File: src/rtl/pak_dsp_seq_if.sv
// pak_dsp_seq_if: bus bundle between the pak_dsp_seq sequencer and its surroundings.
//   cfg_*  : coefficient configuration stream (valid/ready) into the sequencer
//   mem_*  : DSP coefficient memory port driven by the sequencer (1-cycle read latency)
//   src_*  : upstream sample stream into the sequencer
//   dsp_*  : gated sample stream out to the DSP
// Modports: master = sequencer side, slave = environment (source, DSP, memory) side.
interface pak_dsp_seq_if #(
  parameter int unsigned DATA_WIDTH  = 16,
  parameter int unsigned COEFF_WIDTH = 16,
  parameter int unsigned N           = 8
);
  localparam int unsigned ADDR_WIDTH = $clog2(N);

  logic [COEFF_WIDTH-1:0] cfg_coeff_in;
  logic                   cfg_valid_in;
  logic                   cfg_ready_out;

  logic [ADDR_WIDTH-1:0]  mem_addr_out;
  logic                   mem_write_en_out;
  logic [COEFF_WIDTH-1:0] mem_wdata_out;
  logic [COEFF_WIDTH-1:0] mem_rdata_in;

  logic [DATA_WIDTH-1:0]  src_data_in;
  logic                   src_valid_in;
  logic                   src_ready_out;

  logic [DATA_WIDTH-1:0]  dsp_data_out;
  logic                   dsp_valid_out;
  logic                   dsp_ready_in;

  modport master (
    input  cfg_coeff_in, cfg_valid_in, mem_rdata_in, src_data_in, src_valid_in, dsp_ready_in,
    output cfg_ready_out, mem_addr_out, mem_write_en_out, mem_wdata_out, src_ready_out,
           dsp_data_out, dsp_valid_out
  );

  modport slave (
    output cfg_coeff_in, cfg_valid_in, mem_rdata_in, src_data_in, src_valid_in, dsp_ready_in,
    input  cfg_ready_out, mem_addr_out, mem_write_en_out, mem_wdata_out, src_ready_out,
           dsp_data_out, dsp_valid_out
  );
endinterface

File: src/rtl/pak_dsp_seq.sv
// pak_dsp_seq: run-time sequencer for the pak_dsp datapath.
// Loads N coefficients into the DSP coefficient memory from the cfg stream, then passes the
// sample stream through to the DSP in whole N-sample frames until the frame target is reached
// or a stop request lands on a frame boundary.
// Ports:
//   clk, rst          : clock, synchronous active-high reset
//   start_in          : start pulse (IDLE only); frames_in latched as the frame target (0 = endless)
//   stop_in           : stop request, honoured at the next frame boundary (RUN only)
//   busy_out          : state is not IDLE
//   done_out          : 1-cycle pulse on the final handshake / stop cycle / readback failure
//   frame_count_out   : frames completed in the current or last run (saturating)
//   err_out           : sticky coefficient readback mismatch
//   bus               : cfg / mem / src / dsp signals (pak_dsp_seq_if master side)
// Build option: define PAK_DSP_SEQ_READBACK_EN to add the VERIFY state, which reads the
// memory back after loading and compares XOR checksums; otherwise err_out is tied to 0.
module pak_dsp_seq #(
  parameter int unsigned DATA_WIDTH  = 16,
  parameter int unsigned COEFF_WIDTH = 16,
  parameter int unsigned N           = 8
) (
  input  logic        clk,
  input  logic        rst,
  input  logic        start_in,
  input  logic [15:0] frames_in,
  input  logic        stop_in,
  output logic        busy_out,
  output logic        done_out,
  output logic [15:0] frame_count_out,
  output logic        err_out,
  pak_dsp_seq_if.master bus
);

  localparam int unsigned ADDR_WIDTH = $clog2(N);
  localparam logic [ADDR_WIDTH-1:0] LastIdx = ADDR_WIDTH'(N - 1);

  typedef enum logic [1:0] {StIdle, StLoad, StVerify, StRun} state_e;

  state_e                state_q, state_d;
  logic [15:0]           target_q, target_d;
  logic [15:0]           frame_cnt_q, frame_cnt_d;
  logic [ADDR_WIDTH-1:0] beat_q, beat_d;
  logic [ADDR_WIDTH-1:0] load_cnt_q, load_cnt_d;
  logic                  stop_pend_q, stop_pend_d;
  logic                  done;
  logic                  src_hs;
  logic                  target_hit;
  logic [15:0]           frame_cnt_inc;

`ifdef PAK_DSP_SEQ_READBACK_EN
  logic [COEFF_WIDTH-1:0] wr_sum_q, wr_sum_d;
  logic [COEFF_WIDTH-1:0] rd_sum_q, rd_sum_d;
  logic [ADDR_WIDTH:0]    vcnt_q, vcnt_d;
  logic                   err_q, err_d;
`else
  logic unused_rdata;
  assign unused_rdata = ^bus.mem_rdata_in;
`endif

  assign src_hs        = (state_q == StRun) && bus.src_valid_in && bus.dsp_ready_in;
  assign target_hit    = (target_q != 16'd0) && ((frame_cnt_q + 16'd1) == target_q);
  assign frame_cnt_inc = (frame_cnt_q == 16'hFFFF) ? frame_cnt_q : frame_cnt_q + 16'd1;

  always_comb begin
    state_d     = state_q;
    target_d    = target_q;
    frame_cnt_d = frame_cnt_q;
    beat_d      = beat_q;
    load_cnt_d  = load_cnt_q;
    stop_pend_d = stop_pend_q;
    done        = 1'b0;
`ifdef PAK_DSP_SEQ_READBACK_EN
    wr_sum_d    = wr_sum_q;
    rd_sum_d    = rd_sum_q;
    vcnt_d      = vcnt_q;
    err_d       = err_q;
`endif

    bus.cfg_ready_out    = 1'b0;
    bus.mem_write_en_out = 1'b0;
    bus.mem_addr_out     = '0;
    bus.mem_wdata_out    = '0;
    bus.src_ready_out    = 1'b0;
    bus.dsp_valid_out    = 1'b0;
    bus.dsp_data_out     = '0;

    case (state_q)
      StIdle: begin
        if (start_in) begin
          target_d    = frames_in;
          frame_cnt_d = 16'd0;
          beat_d      = '0;
          load_cnt_d  = '0;
          stop_pend_d = 1'b0;
`ifdef PAK_DSP_SEQ_READBACK_EN
          err_d       = 1'b0;
          wr_sum_d    = '0;
`endif
          state_d     = StLoad;
        end
      end

      StLoad: begin
        bus.cfg_ready_out = 1'b1;
        bus.mem_addr_out  = load_cnt_q;
        if (bus.cfg_valid_in) begin
          bus.mem_write_en_out = 1'b1;
          bus.mem_wdata_out    = bus.cfg_coeff_in;
          load_cnt_d           = load_cnt_q + 1'b1;
`ifdef PAK_DSP_SEQ_READBACK_EN
          wr_sum_d             = wr_sum_q ^ bus.cfg_coeff_in;
`endif
          if (load_cnt_q == LastIdx) begin
            load_cnt_d = '0;
`ifdef PAK_DSP_SEQ_READBACK_EN
            vcnt_d     = '0;
            rd_sum_d   = '0;
            state_d    = StVerify;
`else
            state_d    = StRun;
`endif
          end
        end
      end

`ifdef PAK_DSP_SEQ_READBACK_EN
      StVerify: begin
        // Address v issued in cycle v, its data folded in cycle v+1; cycle N only folds.
        if (vcnt_q < (ADDR_WIDTH+1)'(N)) begin
          bus.mem_addr_out = vcnt_q[ADDR_WIDTH-1:0];
        end
        vcnt_d = vcnt_q + 1'b1;
        if (vcnt_q != '0) begin
          rd_sum_d = rd_sum_q ^ bus.mem_rdata_in;
        end
        if (vcnt_q == (ADDR_WIDTH+1)'(N)) begin
          if ((rd_sum_q ^ bus.mem_rdata_in) == wr_sum_q) begin
            state_d = StRun;
          end else begin
            err_d   = 1'b1;
            done    = 1'b1;
            state_d = StIdle;
          end
        end
      end
`endif

      StRun: begin
        bus.dsp_data_out  = bus.src_data_in;
        bus.dsp_valid_out = bus.src_valid_in;
        bus.src_ready_out = bus.dsp_ready_in;
        if (src_hs) begin
          if (beat_q == LastIdx) begin
            beat_d      = '0;
            frame_cnt_d = frame_cnt_inc;
            // A stop raised on the closing beat still ends this frame.
            if (target_hit || stop_pend_q || stop_in) begin
              done    = 1'b1;
              state_d = StIdle;
            end
          end else begin
            beat_d = beat_q + 1'b1;
            if (stop_in) begin
              stop_pend_d = 1'b1;
            end
          end
        end else if (stop_in) begin
          // Idle at a frame boundary: nothing in flight, so stop now.
          if (beat_q == '0) begin
            done    = 1'b1;
            state_d = StIdle;
          end else begin
            stop_pend_d = 1'b1;
          end
        end
      end

      default: state_d = StIdle;
    endcase
  end

  always_ff @(posedge clk) begin
    if (rst) begin
      state_q     <= StIdle;
      target_q    <= 16'd0;
      frame_cnt_q <= 16'd0;
      beat_q      <= '0;
      load_cnt_q  <= '0;
      stop_pend_q <= 1'b0;
`ifdef PAK_DSP_SEQ_READBACK_EN
      wr_sum_q    <= '0;
      rd_sum_q    <= '0;
      vcnt_q      <= '0;
      err_q       <= 1'b0;
`endif
    end else begin
      state_q     <= state_d;
      target_q    <= target_d;
      frame_cnt_q <= frame_cnt_d;
      beat_q      <= beat_d;
      load_cnt_q  <= load_cnt_d;
      stop_pend_q <= stop_pend_d;
`ifdef PAK_DSP_SEQ_READBACK_EN
      wr_sum_q    <= wr_sum_d;
      rd_sum_q    <= rd_sum_d;
      vcnt_q      <= vcnt_d;
      err_q       <= err_d;
`endif
    end
  end

  assign busy_out        = (state_q != StIdle);
  // A reset cycle never reports completion.
  assign done_out        = done && !rst;
  assign frame_count_out = frame_cnt_q;
`ifdef PAK_DSP_SEQ_READBACK_EN
  assign err_out         = err_q;
`else
  assign err_out         = 1'b0;
`endif

endmodule

File: src/flat_wrapper.sv
// flat-port wrapper written by rule: the top's interface ports become plain ports
module pak_dsp_seq_flat 
#(
  parameter int unsigned DATA_WIDTH  = 16,
  parameter int unsigned COEFF_WIDTH = 16,
  parameter int unsigned N           = 8
)
  (clk, rst, start_in, frames_in, stop_in, busy_out, done_out, frame_count_out, err_out, bus_cfg_coeff_in, bus_cfg_valid_in, bus_mem_rdata_in, bus_src_data_in, bus_src_valid_in, bus_dsp_ready_in, bus_cfg_ready_out, bus_mem_addr_out, bus_mem_write_en_out, bus_mem_wdata_out, bus_src_ready_out, bus_dsp_data_out, bus_dsp_valid_out);
  pak_dsp_seq_if #(.DATA_WIDTH(DATA_WIDTH), .COEFF_WIDTH(COEFF_WIDTH), .N(N)) bus_i ();
  input  logic clk;
  input  logic rst;
  input  logic start_in;
  input  logic [15:0] frames_in;
  input  logic stop_in;
  output logic busy_out;
  output logic done_out;
  output logic [15:0] frame_count_out;
  output logic err_out;
  input wire logic [$bits(bus_i.cfg_coeff_in)-1:0] bus_cfg_coeff_in;
  input wire logic [$bits(bus_i.cfg_valid_in)-1:0] bus_cfg_valid_in;
  input wire logic [$bits(bus_i.mem_rdata_in)-1:0] bus_mem_rdata_in;
  input wire logic [$bits(bus_i.src_data_in)-1:0] bus_src_data_in;
  input wire logic [$bits(bus_i.src_valid_in)-1:0] bus_src_valid_in;
  input wire logic [$bits(bus_i.dsp_ready_in)-1:0] bus_dsp_ready_in;
  output wire logic [$bits(bus_i.cfg_ready_out)-1:0] bus_cfg_ready_out;
  output wire logic [$bits(bus_i.mem_addr_out)-1:0] bus_mem_addr_out;
  output wire logic [$bits(bus_i.mem_write_en_out)-1:0] bus_mem_write_en_out;
  output wire logic [$bits(bus_i.mem_wdata_out)-1:0] bus_mem_wdata_out;
  output wire logic [$bits(bus_i.src_ready_out)-1:0] bus_src_ready_out;
  output wire logic [$bits(bus_i.dsp_data_out)-1:0] bus_dsp_data_out;
  output wire logic [$bits(bus_i.dsp_valid_out)-1:0] bus_dsp_valid_out;
  assign bus_i.cfg_coeff_in = bus_cfg_coeff_in;
  assign bus_i.cfg_valid_in = bus_cfg_valid_in;
  assign bus_i.mem_rdata_in = bus_mem_rdata_in;
  assign bus_i.src_data_in = bus_src_data_in;
  assign bus_i.src_valid_in = bus_src_valid_in;
  assign bus_i.dsp_ready_in = bus_dsp_ready_in;
  assign bus_cfg_ready_out = bus_i.cfg_ready_out;
  assign bus_mem_addr_out = bus_i.mem_addr_out;
  assign bus_mem_write_en_out = bus_i.mem_write_en_out;
  assign bus_mem_wdata_out = bus_i.mem_wdata_out;
  assign bus_src_ready_out = bus_i.src_ready_out;
  assign bus_dsp_data_out = bus_i.dsp_data_out;
  assign bus_dsp_valid_out = bus_i.dsp_valid_out;
  pak_dsp_seq #(.DATA_WIDTH(DATA_WIDTH), .COEFF_WIDTH(COEFF_WIDTH), .N(N)) u_core (.clk(clk), .rst(rst), .start_in(start_in), .frames_in(frames_in), .stop_in(stop_in), .busy_out(busy_out), .done_out(done_out), .frame_count_out(frame_count_out), .err_out(err_out), .bus(bus_i));
endmodule
File: config.mk
export PLATFORM = ihp-sg13g2
export DESIGN_NAME = pak_dsp_seq_flat
export DESIGN_NICKNAME = d
export VERILOG_FILES = /design/src/rtl/pak_dsp_seq_if.sv /design/src/rtl/pak_dsp_seq.sv /design/src/flat_wrapper.sv
export SDC_FILE = /design/constraint.sdc
export NUM_CORES = 1
export LEC_CHECK = 0
export BUFFER_PORTS_ARGS = -buffer_cell sg13g2_buf_2
export CAP_MARGIN = 20
export CORE_MARGIN = 20
export CORE_UTILIZATION = 55
export CTS_CLUSTER_DIAMETER = 80
export CTS_CLUSTER_SIZE = 8
export DETAILED_ROUTE_END_ITERATION = 6
export HOLD_SLACK_MARGIN = 0.12
export PLACE_DENSITY = 0.95
export SYNTH_ARGS = -nofsm -noshare
export SYNTH_HDL_FRONTEND = slang
export SYNTH_SLANG_ARGS = --single-unit
File: constraint.sdc
create_clock -name clk -period 2.46 [get_ports clk]
set_input_delay 0.123 -clock clk [delete_from_list [all_inputs] [get_ports clk]]
set_output_delay 0.123 -clock clk [all_outputs]
set_load 0.005 [all_outputs]
# Yosys cells after proc, flatten, opt, wreduce, memory -nomap -nowiden
# Cells that the tools add are included.
# op_classes
mux	43
n_addsub	3
reduce_logical	19
eq_ne	19
# ops
op	count
16-bit 2-to-1 mux	7
16-bit case mux with 2 select lines	1
3-bit 2-to-1 mux	6
1-bit 2-to-1 mux	17
16-bit by 1-bit adder with 16-bit output (second input constant)	1
16-bit equality test	1
16-bit equality test (second input constant)	1
2-bit 2-to-1 mux	8
16-bit nonzero test	1
3-bit != test (second input constant)	4
3-bit case mux with 2 select lines	2
3-bit by 2-bit != test with 1-bit output (second input constant)	3
2-bit != test (second input constant)	4
7-bit AND reduction	1
3-bit by 1-bit adder with 3-bit output (second input constant)	2
3-bit equality test (second input constant)	2
2-bit case mux with 3 select lines	1
3-bit AND reduction	2
6-bit AND reduction	1
2-bit nonzero test	3
5-bit AND reduction	1
1-bit logical AND	4
2-bit by 1-bit != test with 1-bit output (second input constant)	2
3-bit zero test	1
other kinds (7)	8
# word_totals
regBits	41
output_inout_bits	58
inputBits	71
elab_cells	90

# Depth between registers and ports, before layout
# Gate-level depths: netlist (run 1).
# depth
ltp_word	10
mapped_depth	9
ltp_nobuf	7

# Worst setup path before layout (run 1)
# OpenSTA, ideal clock, no wires.
# synth_timing
kind	register to output
start	register u_core.frame_cnt_q[1], in the netlist u_core.frame_count_out[1]
end	output done_out
t_arrival_ns	1.408
n_path_buf	2
path_stages_with_launch	10
path_slack_ns	0.929
path_cell_list	dfrbpq_1 buf_8 nand4_1 buf_4 nor4_2 xor2_1 a21oi_1 mux2_1 or4_1 a221oi_1
# synth_between
elab_chain_len	10
# synth_rtl
item	line_no	source
from (decl)	pak_dsp_seq.sv:40	logic [15:0] frame_cnt_q, frame_cnt_d;
from (signal assigned)	pak_dsp_seq.sv:198	frame_cnt_q <= frame_cnt_d;
16-bit by 1-bit adder with 16-bit output	pak_dsp_seq.sv:60	assign target_hit = (target_q != 16'd0) && ((frame_cnt_q + 16'd1) == target_q);
16-bit equality test	pak_dsp_seq.sv:60	
1-bit logical AND	pak_dsp_seq.sv:60	
1-bit logical OR (2 in series)	pak_dsp_seq.sv:156	if (target_hit || stop_pend_q || stop_in) begin
1-bit 2-to-1 mux	pak_dsp_seq.sv:156	
1-bit 2-to-1 mux	pak_dsp_seq.sv:152	if (beat_q == LastIdx) begin
1-bit 2-to-1 mux	pak_dsp_seq.sv:151	if (src_hs) begin
1-bit 2-to-1 mux	pak_dsp_seq.sv:86	case (state_q)
1-bit logical AND	pak_dsp_seq.sv:213	assign done_out = done && !rst;
to (decl)	flat_wrapper.sv:16	output logic done_out;
# No other way between the ends.

# Worst setup path in the final report (run 1)
# layout_timing
start	register u_core.frame_cnt_q[2], in the netlist u_core.frame_count_out[2]
end	output done_out
# Same word-level chain as after synthesis.

==> flow_summary.toml, run 1 <==
[outcome]
status = "finished clean"

[sta]
drv_fanout = 0
worst_pin_slew_ps = 398
fin_crit_sh_pct = 91.3
timing.setup.tns_ps = 0
layout_min_cycle_time_ps = 2250
hold_violations = 0
skew_ps = 4.77
rsz0062_at_grt = "false"
slew_headroom_pct = 84.1
max_freq_ghz = 0.445
fin_ws_ps = 214
setup_viol = 0
drv_slew = 0

[floorplan]
die_w_um = 138
core_area_um2 = 9250
initial_utilization_pct = 57.3
num_rows = 25
die_y_um = 138
io_pins = 129
taps = 0
die-area_um2 = 19100

[clocking]
clk_pin_slew_ps = 50
clock_latency_ps = 230
cts_buffers = 9
htreeDepth = 3
cts-root-buf = "buf_4"
hold_buffers = 18
cts_tree = "done"
cts_max_path_buffers = 2
cts_setup_buffers = 0
cts.sink_count = 41
cts-resized-gates = 0

[setup_path]
cp.arrival_ps = 2120
critPathCaptureType = "primary output"
r2r_slack_ps = 420
cp_max_fo = 8
critPathLaunchType = "flop"
path_class = "reg2out"
cp.required_ps = 2340

[placed_design]
io_buffers = 111
dp_slack_ps = 468
place_congestion = 0.604
dp_hpwl_um = 11400

[synth]
netlist-cell-type-count = 31
yosysSeqAreaShare_pct = 37.9
synth-seq-cells = 41
synth_area_um2 = 5300
yosysWarnings = 1
avgSynthCellArea_um2 = 13.7
netlist_instances = 388

[route]
vias = 3445
wl_metal2_um = 7840
highest_layer = "Metal5"
ant_nets = 0
drc = 0
wl_metal4_um = 1140
first_pass_iters = 5
wirelength_um = 14300
viasPerCell = 5.97
routedWlPerCell_um = 24.7
first_iter_violations = 289
route.metal3.wl_um = 5240

[global_routing]
grt.overflow.total = 0
grt_pass1_wl_um = 21600
antenna_found_initial = 0
grt_pass1_vias = 3176
globalRouteTotalUtil_pct = 9.95
grt_max_degree = 9

[finish]
antenna_cells = 0
drive_gt1_share_pct = 21.3
fin_nets = 643
nFillCells = 413
syn_to_final_growth_pct = 32.1

[pwr]
ir_worst_vdd_v = 0.00301
power_leakage_nw = 181
powerDensity_nw_per_um2 = 198

[hold_path]
worstHoldPathType = "in2reg"

[run]
max-cap-violations = 0
==> critical path, cell delays in order (launching register included) <==
cell	delay [ps]
dfrbpq_1	260
nand4_1	390
nor4_2	360
xor2_1	180
a21oi_1	90
mux2_1	130
or4_1	220
a221oi_1	140
buf_2	120
==> layer usage <==
layer | GRT usage, % | up-vias
Metal1 | - | 1699
Metal2 | 29.1 | 1549
Metal3 | 12.6 | 191
Metal4 | 0.291 | 6
Metal5 | 0 | -
==> Yosys cell counts, drive strengths merged <==
cell,number,area [µm²]
nor4,13,163
or2,1,9.07
dfrbpq,41,2010
nor3,26,236
tiehi,1,7.26
nor2b,12,109
nand3b,3,38.1
and4,2,29.0
xnor2,12,174
and2,44,399
nand3,10,90.7
xor2,8,116
nand4,14,152
o21ai,25,227
or4,2,29.0
inv,13,70.8
buf,24,259
nor2,26,189
nand2,47,341
mux2,5,90.7
tielo,1,7.26
a221oi,2,29.0
a21oi,49,450
nand2b,3,27.2
a22oi,1,10.8
and3,3,38.1
==> path summary, 6_finish.rpt <==
| path | start | end | cells after the start |
|---|---|---|---|
| max | u_core.frame_count_out[2]$_SDFFE_PP0P_ | done_out | 8 |
| min | start_in | u_core.load_cnt_q[2]$_SDFFE_PP0P_ | 4 |
| max reg2reg | u_core.frame_count_out[2]$_SDFFE_PP0P_ | u_core.state_q[1]$_SDFFE_PP0P_ | 8 |
| min reg2reg | u_core.load_cnt_q[2]$_SDFFE_PP0P_ | u_core.load_cnt_q[2]$_SDFFE_PP0P_ | 2 |
==> logic make-up after synthesis <==
kind of cell / Yosys count / share of synthesized area [%]
other: 2 / 0.274
AND/OR/NAND/NOR: 206 / 34.9
AO/OA/AOI/OAI: 77 / 13.5
XOR/XNOR: 20 / 5.48
buffers and inverters: 37 / 6.23
flip-flops: 41 / 37.9
multiplexers: 5 / 1.71
==> power breakdown <==
part	switching [mW]	internal (mW)
clock	0.160	0.143
combinational	0.0742	0.0759
sequential	0.0137	0.918
==> flip-flops by register name (all words and copies together) (netlist names) <==
signal / flops
u_core.load_cnt_q: 3
u_core.frame_count_out: 16
u_core.state_q: 2
u_core.beat_q: 3
u_core.stop_pend_q: 1
u_core.target_q: 16
==> metrics by stage <==
step | util (%) | instances | instance area (µm²) | power, mW | hold WS, ps
after floorplan | - | 428 | 5590 | 1.01 | 229
after global placement | 70.7 | 543 | 6540 | 1.06 | 292
after detailed placement | 70.7 | 543 | 6540 | 1.07 | 293
after CTS | 75.7 | 577 | 7010 | 1.39 | 164
after global routing | 75.7 | 577 | 7010 | 1.43 | 170
final | 75.7 | 577 | 7010 | 1.39 | 177
==> cell usage in the layout (no fill, tap or decap), drive strengths merged, types with 3 or more instances in the layout <==
cell / count
a21oi: 49
and2: 44
and3: 3
buf: 148
dfrbpq: 41
dlygate4sd3: 18
inv: 20
mux2: 5
nand2: 47
nand2b: 3
nand3: 10
nand3b: 3
nand4: 14
nor2: 26
nor2b: 12
nor3: 26
nor4: 13
o21ai: 25
tiehi: 41
xnor2: 12
xor2: 8
==> area by class of cell <==
type	count	area (µm²)	share of cell area (%)
sequential	41	2010	28.7
clock buffer	9	131	1.86
inverter	13	70.8	1.01
multi-input combinational	308	2950	42.1
timing repair buffer	157	1500	21.5
clock inverter	7	38.1	0.544
tie	42	305	4.35
Note: power is estimated with default switching activity, not from simulation.
==> inputs of run 2 (changes only) <==
--- a/config.mk
+++ b/config.mk
@@ -9,11 +9,10 @@
 export CAP_MARGIN = 20
 export CORE_MARGIN = 20
 export CORE_UTILIZATION = 55
-export CTS_CLUSTER_DIAMETER = 80
 export CTS_CLUSTER_SIZE = 8
 export DETAILED_ROUTE_END_ITERATION = 6
 export HOLD_SLACK_MARGIN = 0.12
-export PLACE_DENSITY = 0.95
+export PLACE_DENSITY = 0.94
 export SYNTH_ARGS = -nofsm -noshare
 export SYNTH_HDL_FRONTEND = slang
 export SYNTH_SLANG_ARGS = --single-unit
==> flow_summary.toml, run 2 (same netlist as run 1, synthesis figures left out) <==
[outcome]
status = "finished clean"

[route]
ant_nets = 0
vias = 3382
first_iter_violations = 308
drc = 0
first_pass_iters = 5
routedWlPerCell_um = 24.5
viasPerCell = 5.87
wirelength_um = 14100

[finish]
fin_nets = 642
drive_gt1_share_pct = 21.4
syn_to_final_growth_pct = 31.8
final_cell_mix = "111 x buf_2, 48 x a21oi_1, 47 x nand2_1"
nFillCells = 393
layout_commonest_cell = "buf_2"
antenna_cells = 0

[pwr]
powerDensity_nw_per_um2 = 199
p_switching_uw = 253
seqPwrFrac_pct = 67.1
power_leakage_nw = 190
ir_worst_vdd_v = 0.00162
total_power_mw = 1.39
clkPwrFrac_pct = 22.3
switching_share_pct = 18.2
p_int_mw = 1.14
comb_power_share_pct = 10.7

[placed_design]
dp_slack_ps = 453
dp_hpwl_um = 11200
io_buffers = 111
place_congestion = 0.598

[setup_path]
cp.arrival_ps = 2110
max_stage_delay_ps = 360
critPathLaunchType = "flop"
crit_path_top_delay_cell = "nand4_1"
cp_common_cell = "o21ai_1"
crit_chain = "nand4_1, buf_1, nor3_1, nand2_1, o21ai_1, o21ai_1, or4_1, a221oi_1, buf_2"
cp_max_fo = 8
critPathCaptureType = "primary output"
path_class = "reg2out"
cp.required_ps = 2340
reg2reg_depth = 7

[floorplan]
die-area_um2 = 19100
core_area_um2 = 9250
initial_utilization_pct = 57.3
die_w_um = 138
io_pins = 129
die_y_um = 138
taps = 0
num_rows = 25

[hold_path]
worstHoldPathType = "in2reg"
hold_depth = 4

[global_routing]
antenna_found_initial = 0
grt_pass1_vias = 3212
grt.overflow.total = 0
grt_max_degree = 9
globalRouteTotalUtil_pct = 9.91
grt_pass1_wl_um = 21700

[sta]
drv_fanout = 0
rsz0062_at_grt = "false"
fin_crit_sh_pct = 91.0
skew_ps = 13.2
fin_ws_ps = 222
slew_headroom_pct = 83.2
max_freq_ghz = 0.447
timing.setup.tns_ps = 0
worst_pin_slew_ps = 422
hold_violations = 0
setup_viol = 0
layout_min_cycle_time_ps = 2240
drv_slew = 0

[clocking]
clock_latency_ps = 230
cts_tree = "done"
cts_buffers = 9
cts-resized-gates = 0
htreeDepth = 3
cts.sink_count = 41
cts_max_path_buffers = 2
cts-root-buf = "buf_4"
clk_pin_slew_ps = 50

[run]
max-cap-violations = 0
-- run 2: cell types whose count changed in the layout (fill, tap and decap cells not counted), sizes merged --
cell	previous run	this run
dlygate4sd3	18	17
-- run 2: layout make-up --
cell class / count / area, µm² / share of cell area [%]
Clock buffer: 9 / 131 / 1.87
Clock inverter: 7 / 38.1 / 0.545
Inverter: 13 / 70.8 / 1.01
Multi-Input combinational cell: 308 / 2950 / 42.2
Sequential cell: 41 / 2010 / 28.7
Tie cell: 42 / 305 / 4.36
Timing Repair Buffer: 156 / 1490 / 21.3
-- run 2: worst paths after layout --
check                                         start                                 endpoint  slack, ps
min                                             rst  u_core.frame_count_out[12]$_SDFFE_PP0P_        150
max reg2reg  u_core.frame_count_out[2]$_SDFFE_PP0P_   u_core.frame_count_out[5]$_SDFFE_PP0P_        380
max          u_core.frame_count_out[2]$_SDFFE_PP0P_                                 done_out        220
min reg2reg       u_core.load_cnt_q[2]$_SDFFE_PP0P_        u_core.load_cnt_q[2]$_SDFFE_PP0P_        330
-- run 2: metrics by stage --
stage | instance area, µm² | std cells | hold slack (ps) | util, %
after floorplan | 5590 | 428 | 229 | -
after global placement | 6540 | 543 | 295 | 70.7
after detailed placement | 6540 | 543 | 299 | 70.7
after CTS | 6990 | 576 | 141 | 75.5
after global routing | 6990 | 576 | 154 | 75.5
final | 6990 | 576 | 148 | 75.5
-- run 2: per-layer routing --
metal / vias up / GRT usage (%) / wire (µm)
Metal5: - / 0 / 12
Metal4: 4 / 0.388 / 1140
Metal3: 183 / 12.7 / 5270
Metal2: 1500 / 28.7 / 7670
Metal1: 1695 / - / -
-- run 2: power by group through the flow --
stage	clock network [mW]	registers, mW	logic (mW)
after global placement	0	0.942	0.122
after global routing	0.341	0.932	0.162
final	0.309	0.931	0.149
after detailed placement	0	0.943	0.128
after CTS	0.314	0.931	0.145
after floorplan	0	0.938	0.0707
-- run 2: repair_timing --
item,CTS,global route
endpoints found under the setup margin,0,0
setup buffers,0,0
hold buffers,17,0
endpoints found under the hold margin,17,0
-- run 2: critical path: cells and delay by family, from the launching register on --
| kind | cells | cell delay (ps) |
|---|---|---|
| AND/OR/NAND/NOR | 4 | 1010 |
| flip-flops | 1 | 260 |
| buffers and inverters | 2 | 310 |
| AO/OA/AOI/OAI | 3 | 300 |
